File: src/rtl/mem_bridge_pkg.sv
`default_nettype none
// ============================================================================
// Module      : mem_bridge_pkg
// Description : Shared types, constants and helpers for the CPU-to-memory
//               bridge (state encoding, abort fill values, word alignment).
// Revision    : 1.0 - initial release
// ============================================================================
package mem_bridge_pkg;

   // Bridge sequencing states: data access is always tried before the fetch
   typedef enum logic [1:0] {
      ST_IDLE  = 2'd0,
      ST_DATA  = 2'd1,
      ST_INSTR = 2'd2,
      ST_DONE  = 2'd3
   } state_e;

   // Value returned to the core when a fetch is aborted: ADDI x0,x0,0
   localparam logic [31:0] NOP_INSTR  = 32'h0000_0013;
   // Value returned to the core when a load is aborted
   localparam logic [31:0] ABORT_DATA = 32'h0000_0000;

   // Widest address the alignment helper accepts; callers cast in and out
   localparam int ADDR_MAX_W = 64;

   // Clear the byte offset so the memory always sees a word address
   function automatic logic [ADDR_MAX_W-1:0] word_align(input logic [ADDR_MAX_W-1:0] addr);
      word_align = {addr[ADDR_MAX_W-1:2], 2'b00};
   endfunction

endpackage : mem_bridge_pkg
`default_nettype wire

File: src/rtl/mem_bridge_timer.sv
`default_nettype none
// ============================================================================
// Module      : mem_bridge_timer
// Description : Access watchdog. Counts cycles while enabled, clears on
//               request, and flags expiry in the TIMEOUT_CYC-th enabled cycle.
// Revision    : 1.0 - initial release
// ============================================================================
module mem_bridge_timer #(
   parameter int TIMEOUT_CYC = 255
) (
   input  logic clk,
   input  logic rst,        // asynchronous, active-low
   input  logic clr_i,      // return count to zero
   input  logic en_i,       // an access is in progress
   output logic expire_o    // last permitted wait cycle reached
);

   // Counter only needs to hold 0 .. TIMEOUT_CYC-1
   localparam int CNT_W = ($clog2(TIMEOUT_CYC) < 1) ? 1 : $clog2(TIMEOUT_CYC);
   localparam logic [CNT_W-1:0] CNT_LAST = CNT_W'(TIMEOUT_CYC - 1);

   logic [CNT_W-1:0] count_q;
   logic [CNT_W-1:0] count_d;

   assign expire_o = en_i & (count_q == CNT_LAST);

   // Next count: clear wins, otherwise advance until the last value
   always_comb begin
      count_d = count_q;
      if (clr_i) begin
         count_d = '0;
      end else if (en_i && (count_q != CNT_LAST)) begin
         count_d = count_q + 1'b1;
      end
   end

   // Count register
   always_ff @(posedge clk or negedge rst) begin
      if (!rst) begin
         count_q <= '0;
      end else begin
         count_q <= count_d;
      end
   end

endmodule : mem_bridge_timer
`default_nettype wire

File: src/rtl/mem_bridge.sv
`default_nettype none
// ============================================================================
// Module      : mem_bridge
// Description : Serialises the core's data and instruction requests onto a
//               single-ported variable-latency memory (data first), stalls
//               the core meanwhile and returns registered read data. A
//               watchdog aborts stuck accesses and raises a sticky bus_err.
//               Optional performance counters: define MEM_BRIDGE_PERF_EN.
// Revision    : 1.0 - initial release
// ============================================================================
module mem_bridge
   import mem_bridge_pkg::*;
#(
   parameter int ADDR_W      = 32,
   parameter int TIMEOUT_CYC = 255
) (
   input  logic              clk,
   input  logic              rst,          // asynchronous, active-low
   // core side
   input  logic              instr_read,
   input  logic [ADDR_W-1:0] instr_addr,
   input  logic              data_read,
   input  logic [3:0]        data_write,
   input  logic [ADDR_W-1:0] data_addr,
   input  logic [31:0]       data_in,
   output logic [31:0]       instr_out,
   output logic [31:0]       data_out,
   output logic              cpu_stall,
   // memory side
   output logic              mem_req,
   output logic [3:0]        mem_we,
   output logic [ADDR_W-1:0] mem_addr,
   output logic [31:0]       mem_wdata,
   input  logic              mem_ready,
   input  logic [31:0]       mem_rdata,
   // status
   output logic              bus_err
`ifdef MEM_BRIDGE_PERF_EN
   ,
   output logic [31:0]       perf_stall_cyc,
   output logic [31:0]       perf_access_cnt
`endif
);

   // ------------------------------------------------------------------------
   // State and captured data
   // ------------------------------------------------------------------------
   state_e      state_q, state_d;
   logic        d_done_q, d_done_d;   // data part of this CPU cycle finished
   logic        i_done_q, i_done_d;   // fetch part of this CPU cycle finished
   logic [31:0] instr_q, instr_d;
   logic [31:0] data_q, data_d;
   logic        err_q, err_d;

   logic              w_data_req;
   logic              w_any_req;
   logic              w_timer_en;
   logic              w_timer_clr;
   logic              w_expire;
   logic              w_access_end;   // access completed or aborted this cycle
   logic [ADDR_W-1:0] w_data_waddr;
   logic [ADDR_W-1:0] w_instr_waddr;

   assign w_data_req = data_read | (data_write != 4'b0000);
   assign w_any_req  = w_data_req | instr_read;

   assign w_data_waddr  = ADDR_W'(word_align(ADDR_MAX_W'(data_addr)));
   assign w_instr_waddr = ADDR_W'(word_align(ADDR_MAX_W'(instr_addr)));

   // Stall is gated by reset so every output reads zero while rst is low,
   // even if the core keeps its request asserted.
   assign cpu_stall = rst & w_any_req & (state_q != ST_DONE);

   assign instr_out = instr_q;
   assign data_out  = data_q;
   assign bus_err   = err_q;

   // Watchdog restarts in IDLE/DONE, so every access starts from zero
   assign w_timer_en  = (state_q == ST_DATA) || (state_q == ST_INSTR);
   assign w_timer_clr = ~w_timer_en;

   mem_bridge_timer #(
      .TIMEOUT_CYC (TIMEOUT_CYC)
   ) u_timer (
      .clk      (clk),
      .rst      (rst),
      .clr_i    (w_timer_clr),
      .en_i     (w_timer_en),
      .expire_o (w_expire)
   );

   // Next-state, memory strobes and capture values
   always_comb begin
      state_d      = state_q;
      d_done_d     = d_done_q;
      i_done_d     = i_done_q;
      instr_d      = instr_q;
      data_d       = data_q;
      err_d        = err_q;
      mem_req      = 1'b0;
      mem_we       = 4'b0000;
      mem_addr     = '0;
      mem_wdata    = 32'h0;
      w_access_end = 1'b0;

      case (state_q)
         ST_IDLE: begin
            if (w_data_req && !d_done_q) begin
               state_d = ST_DATA;
            end else if (instr_read && !i_done_q) begin
               state_d = ST_INSTR;
            end else if (w_any_req) begin
               state_d = ST_DONE;
            end
         end

         ST_DATA: begin
            mem_req   = 1'b1;
            // A load takes precedence over any simultaneous byte enables
            mem_we    = data_read ? 4'b0000 : data_write;
            mem_addr  = w_data_waddr;
            mem_wdata = data_in;
            if (mem_ready) begin
               if (data_read) begin
                  data_d = mem_rdata;
               end
               d_done_d     = 1'b1;
               w_access_end = 1'b1;
               state_d      = ST_IDLE;
            end else if (w_expire) begin
               if (data_read) begin
                  data_d = ABORT_DATA;
               end
               err_d        = 1'b1;
               d_done_d     = 1'b1;
               w_access_end = 1'b1;
               state_d      = ST_IDLE;
            end
         end

         ST_INSTR: begin
            mem_req  = 1'b1;
            mem_addr = w_instr_waddr;
            if (mem_ready) begin
               instr_d      = mem_rdata;
               i_done_d     = 1'b1;
               w_access_end = 1'b1;
               state_d      = ST_IDLE;
            end else if (w_expire) begin
               instr_d      = NOP_INSTR;
               err_d        = 1'b1;
               i_done_d     = 1'b1;
               w_access_end = 1'b1;
               state_d      = ST_IDLE;
            end
         end

         ST_DONE: begin
            // Core advances this cycle; the next CPU cycle starts fresh
            d_done_d = 1'b0;
            i_done_d = 1'b0;
            state_d  = ST_IDLE;
         end

         default: begin
            state_d = ST_IDLE;
         end
      endcase
   end

   // State, completion flags, read-data and error registers
   always_ff @(posedge clk or negedge rst) begin
      if (!rst) begin
         state_q  <= ST_IDLE;
         d_done_q <= 1'b0;
         i_done_q <= 1'b0;
         instr_q  <= 32'h0;
         data_q   <= 32'h0;
         err_q    <= 1'b0;
      end else begin
         state_q  <= state_d;
         d_done_q <= d_done_d;
         i_done_q <= i_done_d;
         instr_q  <= instr_d;
         data_q   <= data_d;
         err_q    <= err_d;
      end
   end

`ifdef MEM_BRIDGE_PERF_EN
   logic [31:0] perf_stall_q, perf_stall_d;
   logic [31:0] perf_acc_q, perf_acc_d;

   assign perf_stall_cyc  = perf_stall_q;
   assign perf_access_cnt = perf_acc_q;

   // Free-running event counters, wrapping naturally at 2^32
   always_comb begin
      perf_stall_d = perf_stall_q;
      perf_acc_d   = perf_acc_q;
      if (cpu_stall) begin
         perf_stall_d = perf_stall_q + 32'd1;
      end
      if (w_access_end) begin
         perf_acc_d = perf_acc_q + 32'd1;
      end
   end

   // Performance counter registers
   always_ff @(posedge clk or negedge rst) begin
      if (!rst) begin
         perf_stall_q <= 32'h0;
         perf_acc_q   <= 32'h0;
      end else begin
         perf_stall_q <= perf_stall_d;
         perf_acc_q   <= perf_acc_d;
      end
   end
`endif

endmodule : mem_bridge
`default_nettype wire

File: config.mk
export PLATFORM = asap7
export DESIGN_NAME = mem_bridge
export DESIGN_NICKNAME = d
export VERILOG_FILES = /design/src/rtl/mem_bridge_pkg.sv /design/src/rtl/mem_bridge_timer.sv /design/src/rtl/mem_bridge.sv
export SDC_FILE = /design/constraint.sdc
export NUM_CORES = 1
export LEC_CHECK = 0
export BUFFER_PORTS_ARGS = -buffer_cell BUFx4_ASAP7_75t_R
export CAP_MARGIN = 20
export CORE_ASPECT_RATIO = 1.1
export CORE_UTILIZATION = 45
export CORNER = BC
export CTS_CLUSTER_SIZE = 28
export DETAILED_ROUTE_END_ITERATION = 12
export GPL_TIMING_DRIVEN = 0
export PLACE_DENSITY = 0.79
export RECOVER_POWER = 50
export SYNTH_ARGS = -nofsm -noshare
export SYNTH_HDL_FRONTEND = slang
export SYNTH_HIERARCHICAL = 1
export SYNTH_MINIMUM_KEEP_SIZE = 0
export SYNTH_SLANG_ARGS = --single-unit
File: constraint.sdc
# times in ps, capacitances in fF
create_clock -name clk -period 490 [get_ports clk]
set_input_delay 98 -clock clk [delete_from_list [all_inputs] [get_ports clk]]
set_output_delay 98 -clock clk [all_outputs]
set_load 3 [all_outputs]
---- Yosys cells after proc, flatten, opt, wreduce, memory -nomap -nowiden ----
Cells that the tools add are included.
operators by class
  muxes and demuxes ....................... 23
  equality and inequality tests ........... 13
  add/subtract/negate cells ............... 1
  reduce and logical (&&, ||, !) cells .... 18
  bitwise gates (word level) .............. 6
operators with widths
  cell                                                  number
  2-to-1 mux 32 bit                                     7
  one-hot mux 32 bit (2 select lines)                   1
  2-to-1 mux 8 bit                                      2
  2-to-1 mux 2 bit                                      5
  adder 8 x 1 -> 8 bit (second input constant)          1
  equality test 8 bit (second input constant)           1
  2-to-1 mux 4 bit                                      2
  != test 2 bit (second input constant)                 4
  != test 8 bit (second input constant)                 1
  AND reduction 2 bit                                   4
  != test 3 x 2 -> 1 bit (second input constant)        2
  one-hot mux 2 bit (3 select lines)                    1
  nonzero test 2 bit                                    3
  equality test 2 bit (second input constant)           2
  != test 4 bit (second input constant)                 1
  one-hot mux 1 bit (2 select lines)                    2
  AND reduction 4 bit                                   1
  nonzero test 4 bit                                    1
  AND 1 bit                                             3
  logical AND 1 bit                                     3
  2-to-1 mux 1 bit                                      3
  != test 3 x 1 -> 1 bit (second input constant)        1
  AND reduction 3 bit                                   1
  equality test 2 x 1 -> 1 bit (second input constant)  1
  6 further kinds                                       8
storage, ports and cells
  flip-flop bits (word level) ............. 77
  output and inout bits ................... 135
  logic and storage cells ................. 68
  bits of input ports ..................... 137

---- Logic depth before layout (Yosys ltp) ----
Gate-level depths: netlist (run 1).
  word-level depth ........................ 7
  mapped depth ............................ 10
  depth with buffers taken out ............ 8

---- Cells and area by module ----
Netlist (run 1), hierarchy kept.
by module, submodules not included
  module            area an instance (um^2)  cells each  seq. area each (um^2)  times used
  mem_bridge        53.261                   396         26.157                 1
  mem_bridge_timer  5.934                    40          3.033                  1

---- Least setup slack after synthesis (run 1) ----
OpenSTA, ideal clock, no wires.
  path type ............................... input-to-output
  start point ............................. in data_write[3]
  end point ............................... out cpu_stall
  stages .................................. 3
  data required time ...................... 392.0 ps
  buffers on the path ..................... 0
  data arrival time ....................... 185.6 ps
  slack ................................... 206.4 ps
  path through ............................ OR5x1 > OR2x2 > OA211x2
on the way
  cells in the longest elaborated chain, start to end .. 5
RTL lines
  what                     line              source
  start, declared          mem_bridge.sv:23  input logic [3:0] data_write,
  nonzero test 4 bit       mem_bridge.sv:64  assign w_data_req = data_read | (data_write != 4'b0000);
  bitwise OR 1 bit         mem_bridge.sv:64
  bitwise OR 1 bit         mem_bridge.sv:65  assign w_any_req = w_data_req | instr_read;
  AND 1 bit (2 in series)  mem_bridge.sv:72  assign cpu_stall = rst & w_any_req & (state_q != ST_DONE);
  end, declared            mem_bridge.sv:28  output logic cpu_stall,
Every way passes these cells.

---- Final worst setup path (run 1) ----
  start point ............................. in rst
  end point ............................... out cpu_stall
on the way
  cells in the longest elaborated chain, start to end .. 2
RTL lines
  what                     line              source
  start, declared          mem_bridge.sv:18  input logic rst,
  AND 1 bit (2 in series)  mem_bridge.sv:72
Every way passes these cells.

==> flow_summary.json, run 1 <==
{
  "setup_tns_ps": 0,
  "yosys_register_bits": 77,
  "clk_path_buf_depth": 2,
  "rsz0062_at_grt": "false",
  "htreeDepth": 3,
  "synth_top_area_share_pct": 49.3,
  "cts_inserted_buffers": 9,
  "grt_util_m3_pct": 22.9,
  "cts_setup_buffers": 0,
  "portBuffers": 265,
  "hold_viol_final": 0,
  "cts_tree": "done",
  "yosysUniqueCellTypes": 31,
  "worstHoldEndpoint": "bus_err",
  "cts_resized": 0,
  "synth_cells": 436,
  "grt_max_degree": 79,
  "seq_area_frac_synth_pct": 49.3,
  "top_usage_layer": "M3",
  "syn_avg_cell_area_sq_um": 0.136,
  "seqCellArea_sq_um": 29.2,
  "peakVddDrop_v": 0.00624,
  "diodes": 0,
  "slew_headroom_pct": 18.4,
  "design_area_sq_um": 93.6,
  "grt_pass1_wl_um": 2720,
  "maxCapViolCount": 0,
  "root_buffer": "BUFx4",
  "path_class": "input port to output pin",
  "netlist_top_cells_area": "DFFASRHQNx1 49%, AND3x1 15%, AO21x1 9.2%, AO22x1 6.7%, INVx1 5.6%",
  "fmax_mhz": 2490,
  "critPathCaptureType": "output pin",
  "die_area_sq_um": 181,
  "arrival_ps": 303,
  "synth_area_sq_um": 59.2,
  "die_w_um": 12.9,
  "pin_count": 272,
  "grt_pass1_vias": 5542,
  "hold_depth": 1,
  "r2r_setup_slack_ps": 221,
  "multi_input_area_sq_um": 23.4,
  "drt-wirelength-per-cell_um": 2.03,
  "finalWirelength_um": 1780,
  "outcome": "complete, no violations",
  "core_sq_um": 130,
  "mostFrequentLayoutCell": "BUFx4",
  "area_growth_pct": 58.1,
  "grtUsageTotal_pct": 11.9,
  "num_rows": 44,
  "vias": 5602,
  "gr-total-overflow": 0,
  "finalCritPeriodShare_pct": 81.9,
  "slew_viol_final": 0,
  "hold_buffers": 0,
  "crit_fanout": 78,
  "dp_hpwl_um": 1490,
  "ant_nets": 0,
  "use_m2_pct": 21.9,
  "layout_min_cycle_time_ps": 401,
  "reg2reg_depth": 9,
  "clock_latency_ps": 47,
  "hp-start": "bus_err",
  "place_congestion": 0.628,
  "gr-usage-m4_pct": 8.49,
  "drtPass1Iterations": 4,
  "r2r_start": "state_q[1]",
  "hp-class": "flip-flop to flip-flop",
  "drive_above_1_share_pct": 42.6,
  "yosysTopAreaCell": "DFFASRHQNx1",
  "initial_core_util_pct": 45.7,
  "viasPerCell": 6.37,
  "cp-start-kind": "input port",
  "fillers": 723,
  "yosysWarnings": 33,
  "mostFrequentLayoutCells": "273 x BUFx4, 104 x AND3x1, 77 x DFFASRHQNx1, 77 x TIEHIx1, 76 x INVx1",
  "setup_viol": 0,
  "nNetsFinal": 925,
  "cts.sinks": 77,
  "timing.rr.end": "data_out[25]",
  "drc": 0,
  "dpl_cell_area_sq_um": 92.1,
  "worst_pin_slew_ps": 261,
  "die_h_um": 14.0,
  "cp.required_ps": 392,
  "finalClockSkew_ps": 3.07,
  "p_per_area_mw_per_mm2": 14900,
  "first_iter_violations": 96,
  "leakage_uw": 0.0493,
  "cts.clk_slew.worst_paths_ps": 18
}
## through the flow
stage | hold WS (ps) | utilization (%) | instances | setup WS, ps | power (uW)
after floorplan | 35.9 | - | 512 | 206 | 885
final | 38.4 | 72.2 | 880 | 88.7 | 1400
after global placement | 37.7 | 71.1 | 865 | 150 | 1250
after CTS | 38.5 | 72.3 | 880 | 150 | 1400
after global routing | 39.7 | 72.2 | 880 | 78.4 | 1440
after detailed placement | 37.7 | 71.1 | 865 | 150 | 1260
## metal layers
metal  share of wire (%)  routed length [um]
M2                    30                 530
M3                    46                 815
M6                     0                   0
M7                     0                   0
M4                    17                 310
M5                   7.1                 126
## area by class of cell
cell class                      instances  share of cell area [%]
Tap cell                               88                    2.74
Clock inverter                          3                   0.265
Timing Repair Buffer                  265                    28.9
Inverter                               78                    3.76
Tie cell                               79                    3.69
Clock buffer                           12                    1.39
Multi-Input combinational cell        242                    25.0
Sequential cell                        77                    31.2
Buffer                                 36                    3.05
## power breakdown
part	switching, uW	internal [uW]	total (uW)
clock network	82.3	66.3	149
registers	33.6	337	370
logic	435	442	877
total	551	845	1400
## cells by family after synthesis
group | share of synthesized area [%]
other | 0.222
AND/OR/NAND/NOR | 20.6
flip-flops | 49.3
AO/OA/AOI/OAI | 18.8
buffers and inverters | 10.8
XOR/XNOR | 0.271
## registers in the layout, indices dropped and copies added, names as in the netlist
signal and flops:
data_out 32, instr_out 32, u_timer/count_q 8, state_q 2, bus_err 1, d_done_q 1
i_done_q 1
## how the worst max path moves through the flow
stage | from | endpoint | cells past startpoint
floorplan | data_write[3] | cpu_stall | 3
global placement | rst | cpu_stall | 3
detailed placement | rst | cpu_stall | 3
CTS | rst | cpu_stall | 3
global route | rst | cpu_stall | 3
finish | rst | cpu_stall | 3
## synth_stat cells (all sizes together)
library cell and n:
OR3 5, BUF 36, OR2 4, AO22 30
INV 78, TIEHI 2, OR5 2, XOR2 1
AO21 62, TIELO 1, AOI21 1, OR4 3
AND3 106, OA21 5, DFFASRHQN 77, NOR2 2
AOI22 3, NAND2 8, AO32 2, OA211 2
AND2 4, OAI21 2
## critical path, stage by stage
cell	delay, ps
BUFx2	79
OA211x2	74
BUFx4	23
(Power assumes the default switching activity.)
==> run 2: changes to the inputs <==
- CORE_UTILIZATION: 45 -> 42
- PLACE_DENSITY: 0.79 -> 0.77
- clock period: 490 -> 340 ps (I/O delays scaled with it)
==> run 2 against run 1 <==
Effect of this change:
- die area rose by 6.1%
- final area rose by 0.33%
- first-iteration DRC count rose by 5.2%
- clock-buffer cell count did not move
- sequential share of layout area fell by 0.10 points
- critical endpoint unchanged
- highest routed layer unchanged
==> flow_summary.json, run 2 (synthesis gave the netlist of run 1 again) <==
{
  "place_congestion": 0.669,
  "dp_hpwl_um": 1510,
  "cts_setup_buffers": 0,
  "maxCapViolCount": 0,
  "cts_tree": "done",
  "p_per_area_mw_per_mm2": 21600,
  "setup_tns_ps": 0,
  "multi_input_area_sq_um": 23.4,
  "fmax_mhz": 3510,
  "drive_above_1_share_pct": 42.6,
  "pin_count": 272,
  "dp.cells": 867,
  "hold_viol_final": 0,
  "path_class": "input port to output pin",
  "total_power_uw": 2030,
  "die_area_sq_um": 192,
  "leakage_uw": 0.0495,
  "initial_core_util_pct": 43.2,
  "peakVddDrop_v": 0.00866,
  "dr_wl_m4_um": 294,
  "finalWirelength_um": 1820,
  "layout_min_cycle_time_ps": 285,
  "final_util_pct": 68.5,
  "root_buffer": "BUFx4",
  "drt-wirelength-per-cell_um": 2.06,
  "slew_headroom_pct": 56.9,
  "mostFrequentLayoutCell": "BUFx4",
  "cp-startpoint": "rst",
  "area_growth_pct": 58.6,
  "grt_max_degree": 79,
  "ant_nets": 0,
  "portBuffers": 265,
  "outcome": "complete, no violations",
  "hp-class": "input port to flip-flop",
  "cts_resized": 0,
  "grt_pass1_vias": 5593,
  "cp.required_ps": 272,
  "finalCritPeriodShare_pct": 83.9,
  "cp-start-kind": "input port",
  "crit_fanout": 78,
  "diodes": 0,
  "viasPerCell": 6.25,
  "cts.sinks": 77,
  "cts_inserted_buffers": 9,
  "worst_pin_slew_ps": 138,
  "clock_latency_ps": 47,
  "rsz0062_at_grt": "false",
  "hold_buffers": 0,
  "htreeDepth": 3,
  "hold_slack_ps": 37.1,
  "setup_viol": 0,
  "critPathCaptureType": "output pin",
  "fillers": 756,
  "vias": 5519,
  "r2r_start": "state_q[1]",
  "gr-total-overflow": 0,
  "die_h_um": 14.5,
  "num_rows": 45,
  "drtPass1Iterations": 4,
  "grt_pass1_wl_um": 2820,
  "seqCellArea_sq_um": 29.2,
  "arrival_ps": 217,
  "nNetsFinal": 925,
  "core_sq_um": 137,
  "routedLengthm2_um": 555,
  "grtUsageTotal_pct": 11.5,
  "mostFrequentLayoutCells": "274 x BUFx4, 104 x AND3x1, 77 x DFFASRHQNx1, 77 x TIEHIx1, 76 x INVx1",
  "dr_wl_m3_um": 838,
  "first_iter_violations": 101,
  "drc": 0,
  "hp-start": "mem_rdata[4]",
  "die_w_um": 13.3,
  "finalClockSkew_ps": 2.54,
  "final_cell_count_no_fill": 883,
  "clk_path_buf_depth": 2,
  "cts.clk_slew.worst_paths_ps": 19,
  "slew_viol_final": 0
}
-- run 2: cell count changes in the layout (fill, tap and decap cells not counted) --
cell   previous run  this run
BUFx4           273       274
INVx5             1         3
INVx4             3         2
BUFx8             0         1
BUFx2            31        29
-- run 2: critical path, stage by stage --
cell	delay [ps]
BUFx4	53
OA211x2	55
BUFx4	22
-- run 2: final timing paths --
kind                                       to  slack, ps  depth (start not counted)
min in group asynchronous        data_out[26]         45                          1
worst min register to register        bus_err         38                          1
worst max-delay path                cpu_stall         55                          3
worst min-delay path             instr_out[4]         37                          3
max in group asynchronous       instr_out[11]        260                          1
worst max register to register   data_out[21]         68                          9
-- run 2: through the flow --
step,setup WS (ps),cell area (sq um)
2_1_floorplan,93.0,62.5
3_3_place_gp,59.8,92.2
3_5_place_dp,60.3,92.2
4_1_cts,56.8,94.0
5_1_grt,47.1,93.9
6_report,54.9,93.9
-- run 2: metal layers --
layer  vias to the layer above  track usage [%]  part of all wire (%)
M1                        2088                -                     -
M2                        2791             22.0                    30
M3                         516             22.1                    46
M4                         124             7.27                    16
M5                           0             5.81                   7.3
M6                           0                0                     0
M7                           -                0                     0
-- run 2: cell type report --
class / count / share of cell area, %
tie: 79 / 3.68
clock inverter: 4 / 0.388
multi-input combinational: 242 / 24.9
inverter: 78 / 3.74
buffer: 36 / 3.04
sequential: 77 / 31.1
clock buffer: 12 / 1.49
tap: 90 / 2.80
timing repair buffer: 265 / 28.8
-- run 2: report_power, final --
| part | switching, uW | internal [uW] | leakage [uW] |
|---|---|---|---|
| logic | 629 | 638 | 0.0396 |
| clock network | 123 | 108 | 0.00139 |
| registers | 48.2 | 485 | 0.00851 |
==> run 3: changes to the inputs <==
- CORE_UTILIZATION: 42 -> 45
- PLACE_DENSITY: 0.77 -> 0.79
- clock period: 340 -> 290 ps (I/O delays scaled with it)
==> run 3 against run 2 <==
Effect of this change:
- die area fell by 5.7%
- via count rose by 1.5%
- worst hold slack got worse by 8.4 ps
- sequential share of layout area rose by 0.092 points
- utilization rose by 3.8 points
- setup slack got worse by 35 ps
- cell count fell by 0.34%
- first-iteration DRC count fell by 5.0%
==> flow_summary.json, run 3 (synthesis gave the netlist of run 1 again) <==
{
  "cts_inserted_buffers": 9,
  "setup_viol": 0,
  "setup_tns_ps": 0,
  "grt_pass1_vias": 5542,
  "viasPerCell": 6.37,
  "place_congestion": 0.628,
  "hold_viol_final": 0,
  "diodes": 0,
  "clock_latency_ps": 47,
  "nNetsFinal": 925,
  "rsz0062_at_grt": "false",
  "gr-total-overflow": 0,
  "maxCapViolCount": 0,
  "area_growth_pct": 58.1,
  "first_iter_violations": 96,
  "portBuffers": 265,
  "cts.sinks": 77,
  "crit_fanout": 78,
  "critPathCaptureType": "output pin",
  "hold_buffers": 0,
  "core_sq_um": 130,
  "design_area_sq_um": 93.6,
  "grtUsageTotal_pct": 11.9,
  "r2r_setup_slack_ps": 21,
  "cts.clk_slew.worst_paths_ps": 17,
  "finalWirelength_um": 1780,
  "layout_min_cycle_time_ps": 271,
  "htreeDepth": 3,
  "cp-startpoint": "rst",
  "grt_pass1_wl_um": 2720,
  "finalCritPeriodShare_pct": 93.3,
  "slew_viol_final": 0,
  "path_cells": "BUFx4 -> OA211x2 -> BUFx4",
  "worst_pin_slew_ps": 156,
  "die_h_um": 14.0,
  "hp-start": "mem_rdata[4]",
  "drtPass1Iterations": 4,
  "cp-start-kind": "input port",
  "cts_setup_buffers": 0,
  "arrival_ps": 213,
  "die_area_sq_um": 181,
  "outcome": "complete, no violations",
  "fillers": 723,
  "root_buffer": "BUFx4",
  "clk_path_buf_depth": 2,
  "timing.rr.end": "data_out[25]",
  "vias": 5602,
  "drive_above_1_share_pct": 42.6,
  "endpoint": "cpu_stall",
  "num_rows": 44,
  "finalClockSkew_ps": 3.07,
  "dr_wl_m4_um": 310,
  "dp_hpwl_um": 1490,
  "multi_input_area_sq_um": 23.4,
  "peakVddDrop_v": 0.0105,
  "mostFrequentLayoutCells": "274 x BUFx4, 104 x AND3x1, 77 x DFFASRHQNx1, 77 x TIEHIx1, 76 x INVx1",
  "slew_headroom_pct": 51.2,
  "fmax_mhz": 3700,
  "pin_count": 272,
  "drc": 0,
  "cp_common_cell": "BUFx4",
  "drt-wirelength-per-cell_um": 2.03,
  "dr_wl_m3_um": 815,
  "seqCellArea_sq_um": 29.2,
  "mostFrequentLayoutCell": "BUFx4",
  "final_util_pct": 72.2,
  "path_class": "input port to output pin",
  "ant_nets": 0,
  "leakage_uw": 0.0493,
  "dpl_cell_area_sq_um": 92.1,
  "initial_core_util_pct": 45.7,
  "reg2reg_depth": 9,
  "max_stage_delay_ps": 59,
  "routedLengthm2_um": 530,
  "r2r_start": "state_q[1]",
  "p_per_area_mw_per_mm2": 25200,
  "total_power_uw": 2360,
  "cts_tree": "done",
  "cp_slowest_cell": "OA211x2",
  "grt_max_degree": 79,
  "die_w_um": 12.9,
  "cp.required_ps": 232,
  "hp-class": "input port to flip-flop",
  "cts_resized": 0
}
## run 3: final cells by class
type / instances / area share [%]
sequential: 77 / 31.2
timing repair buffer: 265 / 28.9
multi-input combinational: 242 / 25.0
inverter: 78 / 3.75
tie: 79 / 3.69
buffer: 36 / 3.05
tap: 88 / 2.74
clock buffer: 12 / 1.39
clock inverter: 3 / 0.265
## run 3: how the worst min path moves through the flow
| stage | end | slack (ps) | cells past startpoint |
|---|---|---|---|
| 3_3_place_gp | bus_err | 38 | 1 |
| 3_5_place_dp | bus_err | 38 | 1 |
| 4_1_cts | instr_out[4] | 28 | 3 |
| 5_1_grt | instr_out[4] | 27 | 3 |
| 2_1_floorplan | bus_err | 36 | 1 |
| 6_report | instr_out[4] | 29 | 3 |
## run 3: per-stage QoR
step / hold slack (ps) / std cells / setup WS, ps
final: 28.7 / 880 / 19.4
after global routing: 26.7 / 880 / 14.3
after CTS: 27.9 / 880 / 19.7
after detailed placement: 37.7 / 865 / 29.7
after global placement: 37.7 / 865 / 29.8
after floorplan: 35.9 / 512 / 43.0
## run 3: report_power, final
| group | switching [uW] | internal, uW | total, uW |
|---|---|---|---|
| registers | 56.7 | 569 | 625 |
| clock network | 139 | 112 | 251 |
| logic | 735 | 747 | 1480 |
## run 3: routing by layer
layer  part of all wire, %  track usage (%)
M3                      46             22.9
M6                       0                0
M5                     7.1             5.45
M4                      17             8.49
M7                       0                0
M2                      30             21.9
## run 3: worst max-delay path: cells and delay by family
kind	cells	cell delay (ps)
AOI/OAI and AO/OA	1	59
buffers and inverters	2	66
